### src/rtl/vec_pkg.sv
// Shared definitions for the vector issue sequencer: opcodes, functional-unit
// classes, default unit latencies and the opcode classifier.
package vec_pkg;

  localparam int NUM_VREGS = 32;

  // Load/store
  localparam logic [4:0] OP_VLOAD  = 5'b00000;
  localparam logic [4:0] OP_VSTORE = 5'b00001;
  // Integer add/sub (vector and scalar forms)
  localparam logic [4:0] OP_VADD   = 5'b00010;
  localparam logic [4:0] OP_VSUB   = 5'b00011;
  localparam logic [4:0] OP_VSADD  = 5'b00110;
  // Integer multiply
  localparam logic [4:0] OP_VMUL   = 5'b00100;
  localparam logic [4:0] OP_VSMUL  = 5'b00101;
  // Floating point
  localparam logic [4:0] OP_VFADD  = 5'b00111;
  localparam logic [4:0] OP_VFSUB  = 5'b10000;
  localparam logic [4:0] OP_VFMUL  = 5'b01000;
  localparam logic [4:0] OP_VSFADD = 5'b10101;
  localparam logic [4:0] OP_VSFMUL = 5'b10110;
  // Bitwise
  localparam logic [4:0] OP_VAND   = 5'b01001;
  localparam logic [4:0] OP_VOR    = 5'b01010;
  localparam logic [4:0] OP_VXOR   = 5'b01011;
  // Predicate set/compare
  localparam logic [4:0] OP_VPSET  = 5'b01100;
  localparam logic [4:0] OP_VCMPEQ = 5'b01101;
  localparam logic [4:0] OP_VCMPNE = 5'b01110;
  localparam logic [4:0] OP_VCMPLT = 5'b01111;
  localparam logic [4:0] OP_VCMPLE = 5'b11000;
  localparam logic [4:0] OP_VCMPGT = 5'b10001;
  localparam logic [4:0] OP_VCMPGE = 5'b10010;
  localparam logic [4:0] OP_VPCLR  = 5'b10100;
  localparam logic [4:0] OP_VPNOT  = 5'b10111;

  // Encoding doubles as the index of the unit's occupancy bit.
  typedef enum logic [2:0] {
    FU_LS      = 3'd0,
    FU_INT     = 3'd1,
    FU_MUL     = 3'd2,
    FU_FP      = 3'd3,
    FU_BIT     = 3'd4,
    FU_PRED    = 3'd5,
    FU_ILLEGAL = 3'd6
  } fu_class_e;

  localparam int DEF_LAT_INT  = 1;
  localparam int DEF_LAT_MUL  = 3;
  localparam int DEF_LAT_FP   = 4;
  localparam int DEF_LAT_BIT  = 1;
  localparam int DEF_LAT_PRED = 1;

  function automatic fu_class_e classify(input logic [4:0] op);
    case (op)
      OP_VLOAD, OP_VSTORE:                          return FU_LS;
      OP_VADD, OP_VSUB, OP_VSADD:                   return FU_INT;
      OP_VMUL, OP_VSMUL:                            return FU_MUL;
      OP_VFADD, OP_VFSUB, OP_VFMUL,
      OP_VSFADD, OP_VSFMUL:                         return FU_FP;
      OP_VAND, OP_VOR, OP_VXOR:                     return FU_BIT;
      OP_VPSET, OP_VCMPEQ, OP_VCMPNE, OP_VCMPLT,
      OP_VCMPLE, OP_VCMPGT, OP_VCMPGE, OP_VPCLR,
      OP_VPNOT:                                     return FU_PRED;
      default:                                      return FU_ILLEGAL;
    endcase
  endfunction

  // True for instructions whose [25:21] field names a vector register written.
  function automatic logic writes_vreg(input logic [4:0] op);
    fu_class_e c;
    c = classify(op);
    return (op == OP_VLOAD) || (c == FU_INT) || (c == FU_MUL) ||
           (c == FU_FP) || (c == FU_BIT);
  endfunction

endpackage

### src/rtl/vec_scoreboard.sv
// Busy bit per vector register: set on issue, cleared on completion, with
// three combinational lookups for hazard detection.
module vec_scoreboard
  import vec_pkg::*;
(
  input  logic                 clk,
  input  logic                 rst_n,
  input  logic                 set_en,
  input  logic [4:0]           set_idx,
  input  logic [NUM_VREGS-1:0] clr_mask,
  input  logic [4:0]           src1_idx,
  input  logic [4:0]           src2_idx,
  input  logic [4:0]           dest_idx,
  output logic                 src1_busy,
  output logic                 src2_busy,
  output logic                 dest_busy
);

  logic [NUM_VREGS-1:0] busy_q;
  logic [NUM_VREGS-1:0] set_vec;

  assign set_vec   = set_en ? (NUM_VREGS'(1) << set_idx) : '0;
  assign src1_busy = busy_q[src1_idx];
  assign src2_busy = busy_q[src2_idx];
  assign dest_busy = busy_q[dest_idx];

  // Update busy bits; the set term is applied after the clear so an issue
  // targeting a register that completes in the same cycle keeps it busy.
  always_ff @(posedge clk or negedge rst_n) begin
    if (!rst_n) begin
      busy_q <= '0;
    end else begin
      // NOTE: non-blocking so every flop samples pre-edge values; blocking here would race other always_ff readers.
      busy_q <= (busy_q & ~clr_mask) | set_vec;
    end
  end

endmodule

### src/rtl/vector_issue_sequencer.sv
// In-order single-issue sequencer: one-entry hold register, RAW/WAW/structural
// hazard checks against a register scoreboard, per-class latency counters and
// a flush/drain sequence.
module vector_issue_sequencer
  import vec_pkg::*;
#(
  parameter int LAT_INT  = DEF_LAT_INT,
  parameter int LAT_MUL  = DEF_LAT_MUL,
  parameter int LAT_FP   = DEF_LAT_FP,
  parameter int LAT_BIT  = DEF_LAT_BIT,
  parameter int LAT_PRED = DEF_LAT_PRED
) (
  input  logic        clk,
  input  logic        rst_n,
  input  logic [31:0] instr_in,
  input  logic        instr_valid,
  output logic        instr_ready,
  output logic [31:0] issue_instr,
  output logic        issue_valid,
  input  logic        mem_done,
  input  logic        flush,
  output logic        drained,
  output logic [31:0] wb_mask,
  output logic        illegal,
  output logic        busy
);

  typedef enum logic [1:0] {RUN, HOLD, DRAIN} state_e;

  // Counter reload values indexed by fu_class_e encoding (INT..PRED).
  localparam logic [7:0] LAT_TAB [1:5] = '{8'(LAT_INT), 8'(LAT_MUL), 8'(LAT_FP),
                                           8'(LAT_BIT), 8'(LAT_PRED)};

  state_e      state, state_nxt;
  logic        run_en, flush_pend, hold_valid;
  logic [31:0] hold_instr;
  logic        ls_busy, ls_wr;
  logic [4:0]  ls_dest;
  logic [7:0]  cnt       [1:5];
  logic [4:0]  unit_dest [1:5];
  logic        unit_wr   [1:5];

  logic [4:0]  op, dst, src1, src2;
  fu_class_e   hold_cls;
  logic        hold_wr, src1_busy, src2_busy, dest_busy;
  logic        raw_hz, waw_hz, struct_hz, hazard;
  logic        illegal_now, accept, flush_req, hold_leaving;
  logic [7:0]  unit_active;
  logic [31:0] done_mask;

  assign op       = hold_instr[31:27];
  assign dst      = hold_instr[25:21];
  assign src1     = hold_instr[20:16];
  assign src2     = hold_instr[15:11];
  assign hold_cls = classify(op);
  assign hold_wr  = writes_vreg(op);

  vec_scoreboard u_scoreboard (
    .clk       (clk),
    .rst_n     (rst_n),
    .set_en    (issue_valid && hold_wr),
    .set_idx   (dst),
    .clr_mask  (done_mask),
    .src1_idx  (src1),
    .src2_idx  (src2),
    .dest_idx  (dst),
    .src1_busy (src1_busy),
    .src2_busy (src2_busy),
    .dest_busy (dest_busy)
  );

  // Unit occupancy and this cycle's completions (counter at 1 finishes now).
  always_comb begin
    // NOTE: defaults first so every path assigns every bit; otherwise synthesis infers latches.
    unit_active    = '0;
    done_mask      = '0;
    unit_active[0] = ls_busy;
    if (ls_busy && mem_done && ls_wr) done_mask[ls_dest] = 1'b1;
    for (int i = 1; i <= 5; i++) begin
      unit_active[i] = (cnt[i] != 8'd0);
      if (cnt[i] == 8'd1 && unit_wr[i]) done_mask[unit_dest[i]] = 1'b1;
    end
  end

  // VSTORE reads the register named in its dest field, so it is a RAW source.
  assign raw_hz       = src1_busy || src2_busy || (op == OP_VSTORE && dest_busy);
  assign waw_hz       = hold_wr && dest_busy;
  assign struct_hz    = unit_active[hold_cls];
  assign hazard       = raw_hz || waw_hz || struct_hz;
  assign illegal_now  = hold_valid && (hold_cls == FU_ILLEGAL);

  assign issue_valid  = hold_valid && !illegal_now && !hazard;
  assign issue_instr  = hold_instr;
  assign instr_ready  = run_en && (state == RUN) && (!hold_valid || issue_valid);
  assign accept       = instr_valid && instr_ready;
  assign illegal      = illegal_now;
  assign wb_mask      = done_mask;
  assign busy         = hold_valid || (|unit_active);
  assign flush_req    = flush || flush_pend;
  assign hold_leaving = !hold_valid || issue_valid || illegal_now;

  // Next-state logic; drained pulses on the DRAIN->RUN transition.
  always_comb begin
    state_nxt = state;
    drained   = 1'b0;
    case (state)
      RUN: begin
        if (flush_req && hold_leaving)      state_nxt = DRAIN;
        else if (hold_valid && hazard && !illegal_now) state_nxt = HOLD;
      end
      HOLD: begin
        if (issue_valid) state_nxt = flush_req ? DRAIN : RUN;
      end
      DRAIN: begin
        if (!(|unit_active) && !hold_valid) begin
          state_nxt = RUN;
          drained   = 1'b1;
        end
      end
      default: state_nxt = RUN;
    endcase
  end

  // Control state, pending flush and the hold register.
  always_ff @(posedge clk or negedge rst_n) begin
    if (!rst_n) begin
      state      <= RUN;
      run_en     <= 1'b0;
      flush_pend <= 1'b0;
      hold_valid <= 1'b0;
      hold_instr <= '0;
    end else begin
      state  <= state_nxt;
      run_en <= 1'b1;
      if (state_nxt == DRAIN)               flush_pend <= 1'b0;
      else if (flush && state != DRAIN)     flush_pend <= 1'b1;
      if (accept) begin
        hold_valid <= 1'b1;
        hold_instr <= instr_in;
      end else if (issue_valid || illegal_now) begin
        hold_valid <= 1'b0;
      end
    end
  end

  // Functional-unit tracking: LS waits for mem_done, others count down.
  always_ff @(posedge clk or negedge rst_n) begin
    if (!rst_n) begin
      ls_busy <= 1'b0;
      ls_wr   <= 1'b0;
      ls_dest <= '0;
      // NOTE: these small register arrays are reset so a reset mid-operation abandons in-flight work.
      for (int i = 1; i <= 5; i++) begin
        cnt[i]       <= '0;
        unit_dest[i] <= '0;
        unit_wr[i]   <= 1'b0;
      end
    end else begin
      if (issue_valid && hold_cls == FU_LS) begin
        ls_busy <= 1'b1;
        ls_wr   <= hold_wr;
        ls_dest <= dst;
      end else if (ls_busy && mem_done) begin
        ls_busy <= 1'b0;
      end
      for (int i = 1; i <= 5; i++) begin
        if (issue_valid && int'(hold_cls) == i) begin
          cnt[i]       <= LAT_TAB[i];
          unit_dest[i] <= dst;
          unit_wr[i]   <= hold_wr;
        end else if (cnt[i] != 8'd0) begin
          cnt[i] <= cnt[i] - 8'd1;
        end
      end
    end
  end

endmodule

### config.mk
export PLATFORM = ihp-sg13g2
export DESIGN_NAME = vector_issue_sequencer
export DESIGN_NICKNAME = d
export VERILOG_FILES = /design/src/rtl/vec_pkg.sv /design/src/rtl/vec_scoreboard.sv /design/src/rtl/vector_issue_sequencer.sv
export SDC_FILE = /design/constraint.sdc
export NUM_CORES = 1
export LEC_CHECK = 0
export BUFFER_PORTS_ARGS = -buffer_cell sg13g2_buf_2
export CAP_MARGIN = 10
export CORE_MARGIN = 20
export CORE_UTILIZATION = 55
export DETAILED_ROUTE_END_ITERATION = 8
export PLACE_DENSITY = 0.88
export SYNTH_ARGS = -nofsm -noshare
export SYNTH_HDL_FRONTEND = slang
export SYNTH_HIERARCHICAL = 1
export SYNTH_SLANG_ARGS = --single-unit
### constraint.sdc
create_clock -name clk -period 6.06 [get_ports clk]
set_clock_uncertainty 0.05 [all_clocks]
set_input_delay 1.515 -clock clk [delete_from_list [all_inputs] [get_ports clk]]
set_output_delay 1.515 -clock clk [all_outputs]
set_load 0.005 [all_outputs]
==> summary.md, run 1 <==
| Metric | Value |
|---|---|
| Outcome | finished with violations |
| Failing checks | max-fanout violations |
| Tap cells | 0 |
| DPL Wire Length | 31,830 um |
| Largest area contributor in the synthesized netlist | dfrbpq_1 |
| Setup bufs post-CTS | 0 |
| CP Class | in2out |
| Relative slew slack | a little over two thirds |
| PortBufs | approximately 110 |
| Max H-tree Level | 5 |
| Fin. Hold Viols | 0 |
| Clock buffer depth | 3 |
| Core area | between 30,000 and 40,000 um^2 |
| Antenna cell count | 0 |
| CP Max Fanout | 8 |
| Pleak | ~0.85 uW |
| Share of cells above drive strength 1 | around 14% |
| Synth area leaders | dfrbpq_1 41%, mux2_1 6.6%, a22oi_1 5.8% |
| Syn_area_per_cell | 15.90 um^2 |
| Number of antenna-violating nets in the routed design | 0 |
| Initial antenna violation count | 0 |
| Arr. time, crit path | approximately 2900 ps |
| Vias in the first global route | 9,269 |
| Clock root cell | buf_8 |
| Post-synthesis cell count | ~1,100 |
| Starting density of the core | a little under three fifths |
| DRT Pass-1 Iters | 5 |
| # setup viols final | 0 |
| Max-cap viol count | 0 |
| Pin count of the biggest net entering global routing | 17 |
| Layout fillers | roughly 1,500 |
| Worst path required time | about 4500 ps |
| Layout net count | 1,290 |
| CTS-repair resized insts | 0 |
| GRT Total Usage | between 10% and 20% |
| I/O pin total | 106 |
| Power Dens Cells | 177.0 nW/um^2 |
| Clk slew on worst S/H paths | approximately 20 ps |
| Count leader, synth | dfrbpq_1 |
| Top cells by count, synth | 146 x dfrbpq_1, 95 x a22oi_1, 87 x o21ai_1, 78 x buf_1, 76 x nand3_1 |
| Die X | 219.2 um |
| Startpoint Class | input port |
| GP Congestion | between 0.6 and 0.7 |
| Seq/Total Area, Yosys | between 40% and 50% |
| Final worst path period share | approximately three quarters |
| HP Class | reg2reg |
| Vias after detailed routing | slightly below 10,000 |
| Area Overhead vs Synth | 11.70% |
| TNS Setup | 0 ps |
| Synth Flop Type | dfrbpq_1 |
| WL final | about 43,000 um |
| Max-fanout violation count | 1 |
| Worst-Margin Slew | 757.9 ps |
| Total die area | 48,030 um^2 |
| First-iteration detailed-routing DRC count | just over 1,000 |
| CTS tree | built |
| Tightest hold margin | 224.7 ps |
| Die height | roughly 220 um |
| Register area | just over 7000 um^2 |
| Routed wire per std cell | 33.71 um |
| Worst-skew pair later-pin latency | roughly 370 ps |
| First-pass GRT wire length | 64,120 um |
| VDD IR max | roughly 2.4 mV |
| Worst setup EP type | output port |
| Max-slew violations | 0 |
| Cts bufs inserted | 49 |
| Mapped cell area | roughly 18,000 um^2 |
| Syn Nets | ~1,100 |
| Minimum clock period | around 4400 ps |
| Fmax | 224.7 MHz |
| Via/cell ratio | just under 8 |
| Synth top area share | 40.53% |
| Placed instance area | around 18,000 um^2 |
| Design area | roughly 20,000 um^2 |
| Seq cells post-synth | ~150 |
| Sink Count | roughly 150 |
| Yosys warns | 4 |
| Area of the multi-input gates | just over 9000 um^2 |
| Post-synthesis cell type count | 43 |
| Cell row count | 46 |
| Grt ovf | 0 |
| Drc violations | 0 |
| RSZ-0062 raised after global routing | no |
| Post-CTS Hold Fix Bufs | 0 |
where the power goes:
part | internal, uW | switching (uW)
Clock | 789 | 356
Combinational | 319 | 389
Sequential | 1500 | 133
Total | 2610 | 879
path summary, 6_finish.rpt:
| path | start | end | slack, ps | cells past startpoint |
|---|---|---|---|---|
| setup / recovery | mem_done | wb_mask[30] | 1610 | 8 |
| hold / removal | unit_wr[0] | unit_wr[0] | 220 | 1 |
| setup reg to reg | issue_instr[16] | u_scoreboard/busy_q[12] | 2890 | 13 |
| hold reg to reg | unit_wr[0] | unit_wr[0] | 220 | 1 |
| max in group asynchronous | rst_n | u_scoreboard/busy_q[8] | 3600 | 5 |
| min in group asynchronous | rst_n | ls_dest[2] | 1350 | 1 |
sequential cells by signal, summed over array words and instances (netlist names), 2 cells and up:
name,flops
cnt,40
issue_instr,32
ls_dest,5
state,2
u_scoreboard/busy_q,32
unit_dest,25
unit_wr,5
routing by layer:
metal	track usage, %	vias up	wire length, um
Metal5	0.2603	-	620
Metal4	2.011	75	5023
Metal3	17.18	779	17840
Metal2	27.78	4492	19150
Metal1	-	4483	-
critical path, cell delays in order:
cell	delay [ps]
buf_2	60
nand3_1	160
nor3_1	530
nand4_1	240
o21ai_1	80
a221oi_1	70
nand2_1	130
buf_2	110
kinds of logic (layout without fill, tap and decap cells):
group,after synthesis,count (layout),synth area share [%]
AND/OR/NAND/NOR,489,489,27.31
AO/OA/AOI/OAI,240,240,13.70
flip-flops,146,146,40.53
buffers and inverters,142,297,7.669
multiplexers,78,78,9.602
XOR/XNOR,14,14,1.151
other,1,1,0.04112
per-stage QoR:
step | utilization, % | total power [uW] | setup slack [ps] | cells
after floorplan | - | 2179 | 2212 | 1110
after global placement | 58.42 | 2297 | 1629 | 1202
after detailed placement | 58.42 | 2329 | 1660 | 1202
after CTS | 63.51 | 3479 | 1642 | 1265
after global routing | 63.51 | 3615 | 1509 | 1265
final | 63.51 | 3491 | 1610 | 1265
cells in the final DEF, fill, tap and decap left out, types with 35 or more instances in the layout:
cell type / n
o21ai_1: 87
and3_1: 50
inv_1: 42
nand3_1: 76
a22oi_1: 95
and2_1: 44
dfrbpq_1: 146
buf_1: 100
nand2_1: 35
buf_2: 105
nand4_1: 53
nand2b_1: 60
nor3_1: 43
mux2_1: 64
a21oi_1: 42
nor2_1: 48
area by class of cell:
| cell class | instances | area share [%] |
|---|---|---|
| sequential | 146 | 36.27 |
| clock inverter | 14 | 0.3865 |
| timing repair buffer | 205 | 8.512 |
| tie | 1 | 0.03681 |
| clock buffer | 49 | 7.629 |
| inverter | 29 | 0.8098 |
| multi-input combinational | 821 | 46.35 |
(Power assumes the default switching activity.)
==> run 2: changes to the inputs <==
Clock period 6.06 ns to 4.2 ns, I/O delays scaled along.
==> summary.md, run 2 (same netlist as run 1, synthesis figures left out) <==
| Metric | Value |
|---|---|
| Switch share | 25.32% |
| Register share of total power | approximately 47% |
| Sink Count | approximately 150 |
| Max H-tree Level | 5 |
| P_int | roughly 3800 uW |
| Grt ovf | 0 |
| Share of cells above drive strength 1 | roughly 14% |
| I/O pin total | approximately 110 |
| VDD IR max | approximately 4.2 mV |
| Max-cap viol count | 0 |
| Layout net count | between 1,000 and 1,500 |
| Pin count of the biggest net entering global routing | 17 |
| Clk slew on worst S/H paths | 20 ps |
| CP most frequent cell | and3_1 |
| CP Max Fanout | 8 |
| Failing checks | max-fanout violations |
| Minimum clock period | 3627 ps |
| Worst path slowest cell | buf_1 |
| # setup viols final | 0 |
| Design area | 19,710 um^2 |
| Initial antenna violation count | 0 |
| Starting density of the core | 56.85% |
| Via/cell ratio | approximately 7.7 |
| Most common cell after layout, fill and taps aside | dfrbpq_1 |
| Wire length on Metal4 | 4372 um |
| Slowest stage delay, CP | approximately 300 ps |
| CTS tree | built |
| CTS-repair resized insts | 0 |
| First-pass GRT wire length | 64,390 um |
| Max-fanout violation count | 1 |
| P_sw | about 1300 uW |
| Clk network pwr share | about a third |
| Antenna cell count | 0 |
| Worst-skew pair later-pin latency | about 380 ps |
| Area Overhead vs Synth | 11.66% |
| First-iteration detailed-routing DRC count | 1,004 |
| Total die area | ~48,000 um^2 |
| Metal3 WL post-DR | ~17,000 um |
| Relative slew slack | 72.29% |
| Max-slew violations | 0 |
| Metal2 WL | 19,910 um |
| Util after Layout | between 60 and 70% |
| Worst setup EP type | output port |
| GP Congestion | between 0.5 and 0.6 |
| Startpoint Class | register |
| Commonest cells after routing, fill and taps aside | 146 x dfrbpq_1, 105 x buf_2, 99 x buf_1, 95 x a22oi_1, 87 x o21ai_1 |
| Largest reg by FF count | cnt |
| Drc violations | 0 |
| Fmax | 275.7 MHz |
| PortBufs | 105 |
| Power Dens Cells | between 200 and 300 nW/um^2 |
| Setup bufs post-CTS | 0 |
| Vias after detailed routing | slightly below 10,000 |
| GRT Total Usage | between 10 and 15% |
| Cts bufs inserted | just under 50 |
| Routed wire per std cell | 33.30 um |
| Pleak | roughly 0.85 uW |
| Core area | 31,050 um^2 |
| HP Class | reg2reg |
| WL final | between 40,000 and 50,000 um |
| Die X | ~220 um |
| TNS Setup | 0 ps |
| Fin. Hold Viols | 0 |
| RSZ-0062 raised after global routing | no |
| Clock root cell | buf_8 |
| Arr. time, crit path | 2530 ps |
| Logic gate share of total power | 20.6% |
| Max reg flops | 40 |
| Vias in the first global route | roughly 9,100 |
| CP Cell Sequence | buf_1 > mux4_1 > mux2_1 > nand3_1 > nand4_1 > nor2_1 > and3_1 > and3_1 > nand2_1 > a21oi_1 > buf_2 |
| DPL Wire Length | 31,640 um |
| CP Class | reg2out |
| Clock buffer depth | 3 |
| Worst-Margin Slew | approximately 690 ps |
| Final worst path period share | 86.36% |
| DRT Pass-1 Iters | 7 |
| Number of antenna-violating nets in the routed design | 0 |
| Worst path required time | 3100 ps |
| Die height | between 200 and 250 um |
| Post-CTS Hold Fix Bufs | 0 |
| Outcome | finished with violations |
| Placed instance area | 18,130 um^2 |
| Tap cells | 0 |
| Cell row count | between 40 and 50 |
-- run 2: changes by cell type in the layout (fill, tap and decap cells not counted) --
cell / delta
buf_1: -1
-- run 2: worst paths after layout --
| kind | start | to | slack, ps | cells past startpoint |
|---|---|---|---|---|
| worst max-delay path | issue_instr[16] | instr_ready | 570 | 11 |
| worst min register to register | unit_wr[1] | unit_wr[1] | 230 | 1 |
| worst max register to register | issue_instr[16] | u_scoreboard/busy_q[10] | 1000 | 13 |
| min in group asynchronous | rst_n | cnt[23] | 1010 | 2 |
| max in group asynchronous | rst_n | issue_instr[2] | 2260 | 5 |
| worst min-delay path | unit_wr[1] | unit_wr[1] | 230 | 1 |
-- run 2: layer usage --
layer	share of wire, %	GRT usage, %	up-vias
Metal1	-	-	4468
Metal2	47	29.07	4488
Metal3	42	16.98	676
Metal4	10	1.203	48
Metal5	0.78	0.02892	-
-- run 2: layout make-up --
class                      count  area (um^2)
clock buffer                  49         1504
fill                        1524        11340
tie                            1        7.258
sequential                   146         7152
timing repair buffer         204         1671
inverter                      29        159.7
clock inverter                14        76.20
multi-input combinational    821         9139
-- run 2: power groups by stage --
stage                     sequential, uW  clock, uW  combinational (uW)
after floorplan                     2300          0                 840
after global placement              2350          0                 969
after detailed placement            2370          0                1000
after CTS                           2360       1640                1020
after global routing                2380       1710                1130
final                               2360       1650                1040
-- run 2: worst max-delay path, delay by kind of cell (launching register included) --
kind	cells	cell delay, ps
AOI/OAI and AO/OA	1	100
muxes	2	420
DFF	1	270
and+or+nand+nor	6	970
buffers and inverters	2	390
-- run 2: metrics by stage --
step | setup WS (ps) | power (uW) | hold WS [ps] | instances
4_1_cts | 559.4 | 5025 | 229.6 | 1264
5_1_grt | 338.4 | 5226 | 236.1 | 1264
3_3_place_gp | 816.7 | 3317 | 217.9 | 1201
2_1_floorplan | 1282 | 3144 | 207.0 | 1110
3_5_place_dp | 794.9 | 3371 | 220.3 | 1201
6_report | 573.0 | 5048 | 229.4 | 1264
==> run 3: changes to the inputs <==
Settings changed: CTS_BUF_LIST set to sg13g2_buf_2 sg13g2_buf_4 sg13g2_buf_8.
==> summary.md, run 3 (same netlist as run 1, synthesis figures left out) <==
| Metric | Value |
|---|---|
| Minimum clock period | around 3600 ps |
| Starting density of the core | around 57% |
| Final worst-path setup slack | approximately 600 ps |
| Vias after detailed routing | between 9,000 and 10,000 |
| Reg2reg setup slack | roughly 970 ps |
| Share of cells above drive strength 1 | between 10% and 20% |
| TNS Setup | 0 ps |
| Max H-tree Level | 5 |
| Arr. time, crit path | roughly 2500 ps |
| Design area | roughly 19,000 um^2 |
| Logic gate share of total power | between 20% and 30% |
| Commonest cells after routing, fill and taps aside | 146 x dfrbpq_1, 105 x buf_2, 99 x buf_1, 95 x a22oi_1, 87 x o21ai_1 |
| Area Overhead vs Synth | 9.683% |
| Pleak | 0.8603 uW |
| PortBufs | around 110 |
| HP Class | reg2reg |
| Failing checks | max-fanout violations |
| Fmax | around 280 MHz |
| Fin. Hold Viols | 0 |
| Core area | approximately 31,000 um^2 |
| Grt ovf | 0 |
| Via/cell ratio | approximately 7.6 |
| Startpoint Class | register |
| Pre-CTS WS | around 800 ps |
| Worst-skew pair later-pin latency | 310 ps |
| Worst-Margin Slew | 728.1 ps |
| Antenna cell count | 0 |
| First-iteration detailed-routing DRC count | about 850 |
| CP Max Fanout | 8 |
| Switch share | roughly a quarter |
| Area of the multi-input gates | 9139 um^2 |
| Design Power | approximately 4700 uW |
| Worst setup EP type | output port |
| Register area | about 7000 um^2 |
| GP Congestion | just under 0.6 |
| Vias in the first global route | between 9,000 and 10,000 |
| DRT Pass-1 Iters | 5 |
| I/O pin total | roughly 110 |
| Routed wire per std cell | 32.77 um |
| Power Dens Cells | 243.0 nW/um^2 |
| Max-cap viol count | 0 |
| Post-CTS Hold Fix Bufs | 0 |
| CP Class | reg2out |
| Die height | 219.2 um |
| Cts bufs inserted | about 50 |
| Max reg flops | 40 |
| Outcome | finished with violations |
| Layout net count | approximately 1,300 |
| GRT Total Usage | approximately 11% |
| CTS-repair resized insts | 0 |
| Drc violations | 0 |
| Clock buffer depth | 3 |
| Initial antenna violation count | 0 |
| # setup viols final | 0 |
| Final worst path period share | between 80 and 90% |
| DPL Wire Length | approximately 32,000 um |
| Register share of total power | ~50% |
| Placed instance area | 18,130 um^2 |
| First-pass GRT wire length | around 63,000 um |
| Tap cells | 0 |
| Cell row count | 46 |
| Clk slew on worst S/H paths | 30 ps |
| Die X | approximately 220 um |
| CTS tree | built |
| Sink Count | roughly 150 |
| VDD IR max | around 3.6 mV |
| P_sw | 1210 uW |
| RSZ-0062 raised after global routing | no |
| Pin count of the biggest net entering global routing | 17 |
| P_int | 3493 uW |
| Total die area | between 40,000 and 50,000 um^2 |
| Max-slew violations | 0 |
| Worst path required time | approximately 3100 ps |
| Layout fillers | about 1,500 |
| Number of antenna-violating nets in the routed design | 0 |
| Setup bufs post-CTS | 0 |
| Most common cell after layout, fill and taps aside | dfrbpq_1 |
| Tightest hold margin | 229.3 ps |
| Max-fanout violation count | 1 |
| Largest reg by FF count | cnt |
| WL final | 41,420 um |
| Relative slew slack | between 70% and 80% |
| Clk network pwr share | 28.0% |
| Clock root cell | buf_8 |
## run 3: changes by cell type in the layout (fill, tap and decap cells not counted)
cell and delta:
buf_16 -16, buf_8 +16
## run 3: power by group through the flow
stage,logic [uW],registers (uW),clock network (uW)
floorplan,840,2300,0
CTS,1020,2350,1310
global route,1130,2380,1380
detailed placement,1000,2370,0
finish,1030,2360,1320
global placement,969,2350,0
## run 3: critical path, cell delays in order, from the launching register on
cell	delay [ps]
dfrbpq_1	280
buf_1	300
mux4_1	300
mux2_1	120
nand3_1	50
nand4_1	130
nor2_1	210
and3_1	210
and3_1	230
nand2_1	160
a21oi_1	100
buf_2	90
## run 3: worst paths after layout
check                                start                       to  depth (start not counted)
min reg2reg                     unit_wr[0]               unit_wr[0]                          1
min                             unit_wr[0]               unit_wr[0]                          1
min in group asynchronous            rst_n            unit_dest[11]                          2
max in group asynchronous            rst_n           issue_instr[2]                          5
max                        issue_instr[16]              instr_ready                         11
max reg2reg                issue_instr[16]  u_scoreboard/busy_q[10]                         13
## run 3: routing by layer
layer / track usage (%) / vias up / wire length (um)
Metal3: 16.93 / 651 / 17520
Metal5: 0.05785 / - / 201
Metal1: - / 4475 / -
Metal2: 28.13 / 4427 / 19680
Metal4: 1.175 / 19 / 4022
## run 3: stage by stage
stage,util (%),instances
after floorplan,-,1110
after global placement,58.39,1201
after detailed placement,58.39,1201
after CTS,62.36,1264
after global routing,62.36,1264
final,62.36,1264
## run 3: cell type report
| type | instances | share of cell area [%] |
|---|---|---|
| sequential | 146 | 36.94 |
| multi-input combinational | 821 | 47.20 |
| clock buffer | 49 | 5.969 |
| clock inverter | 14 | 0.3936 |
| inverter | 29 | 0.8247 |
| tie | 1 | 0.03748 |
| timing repair buffer | 204 | 8.631 |
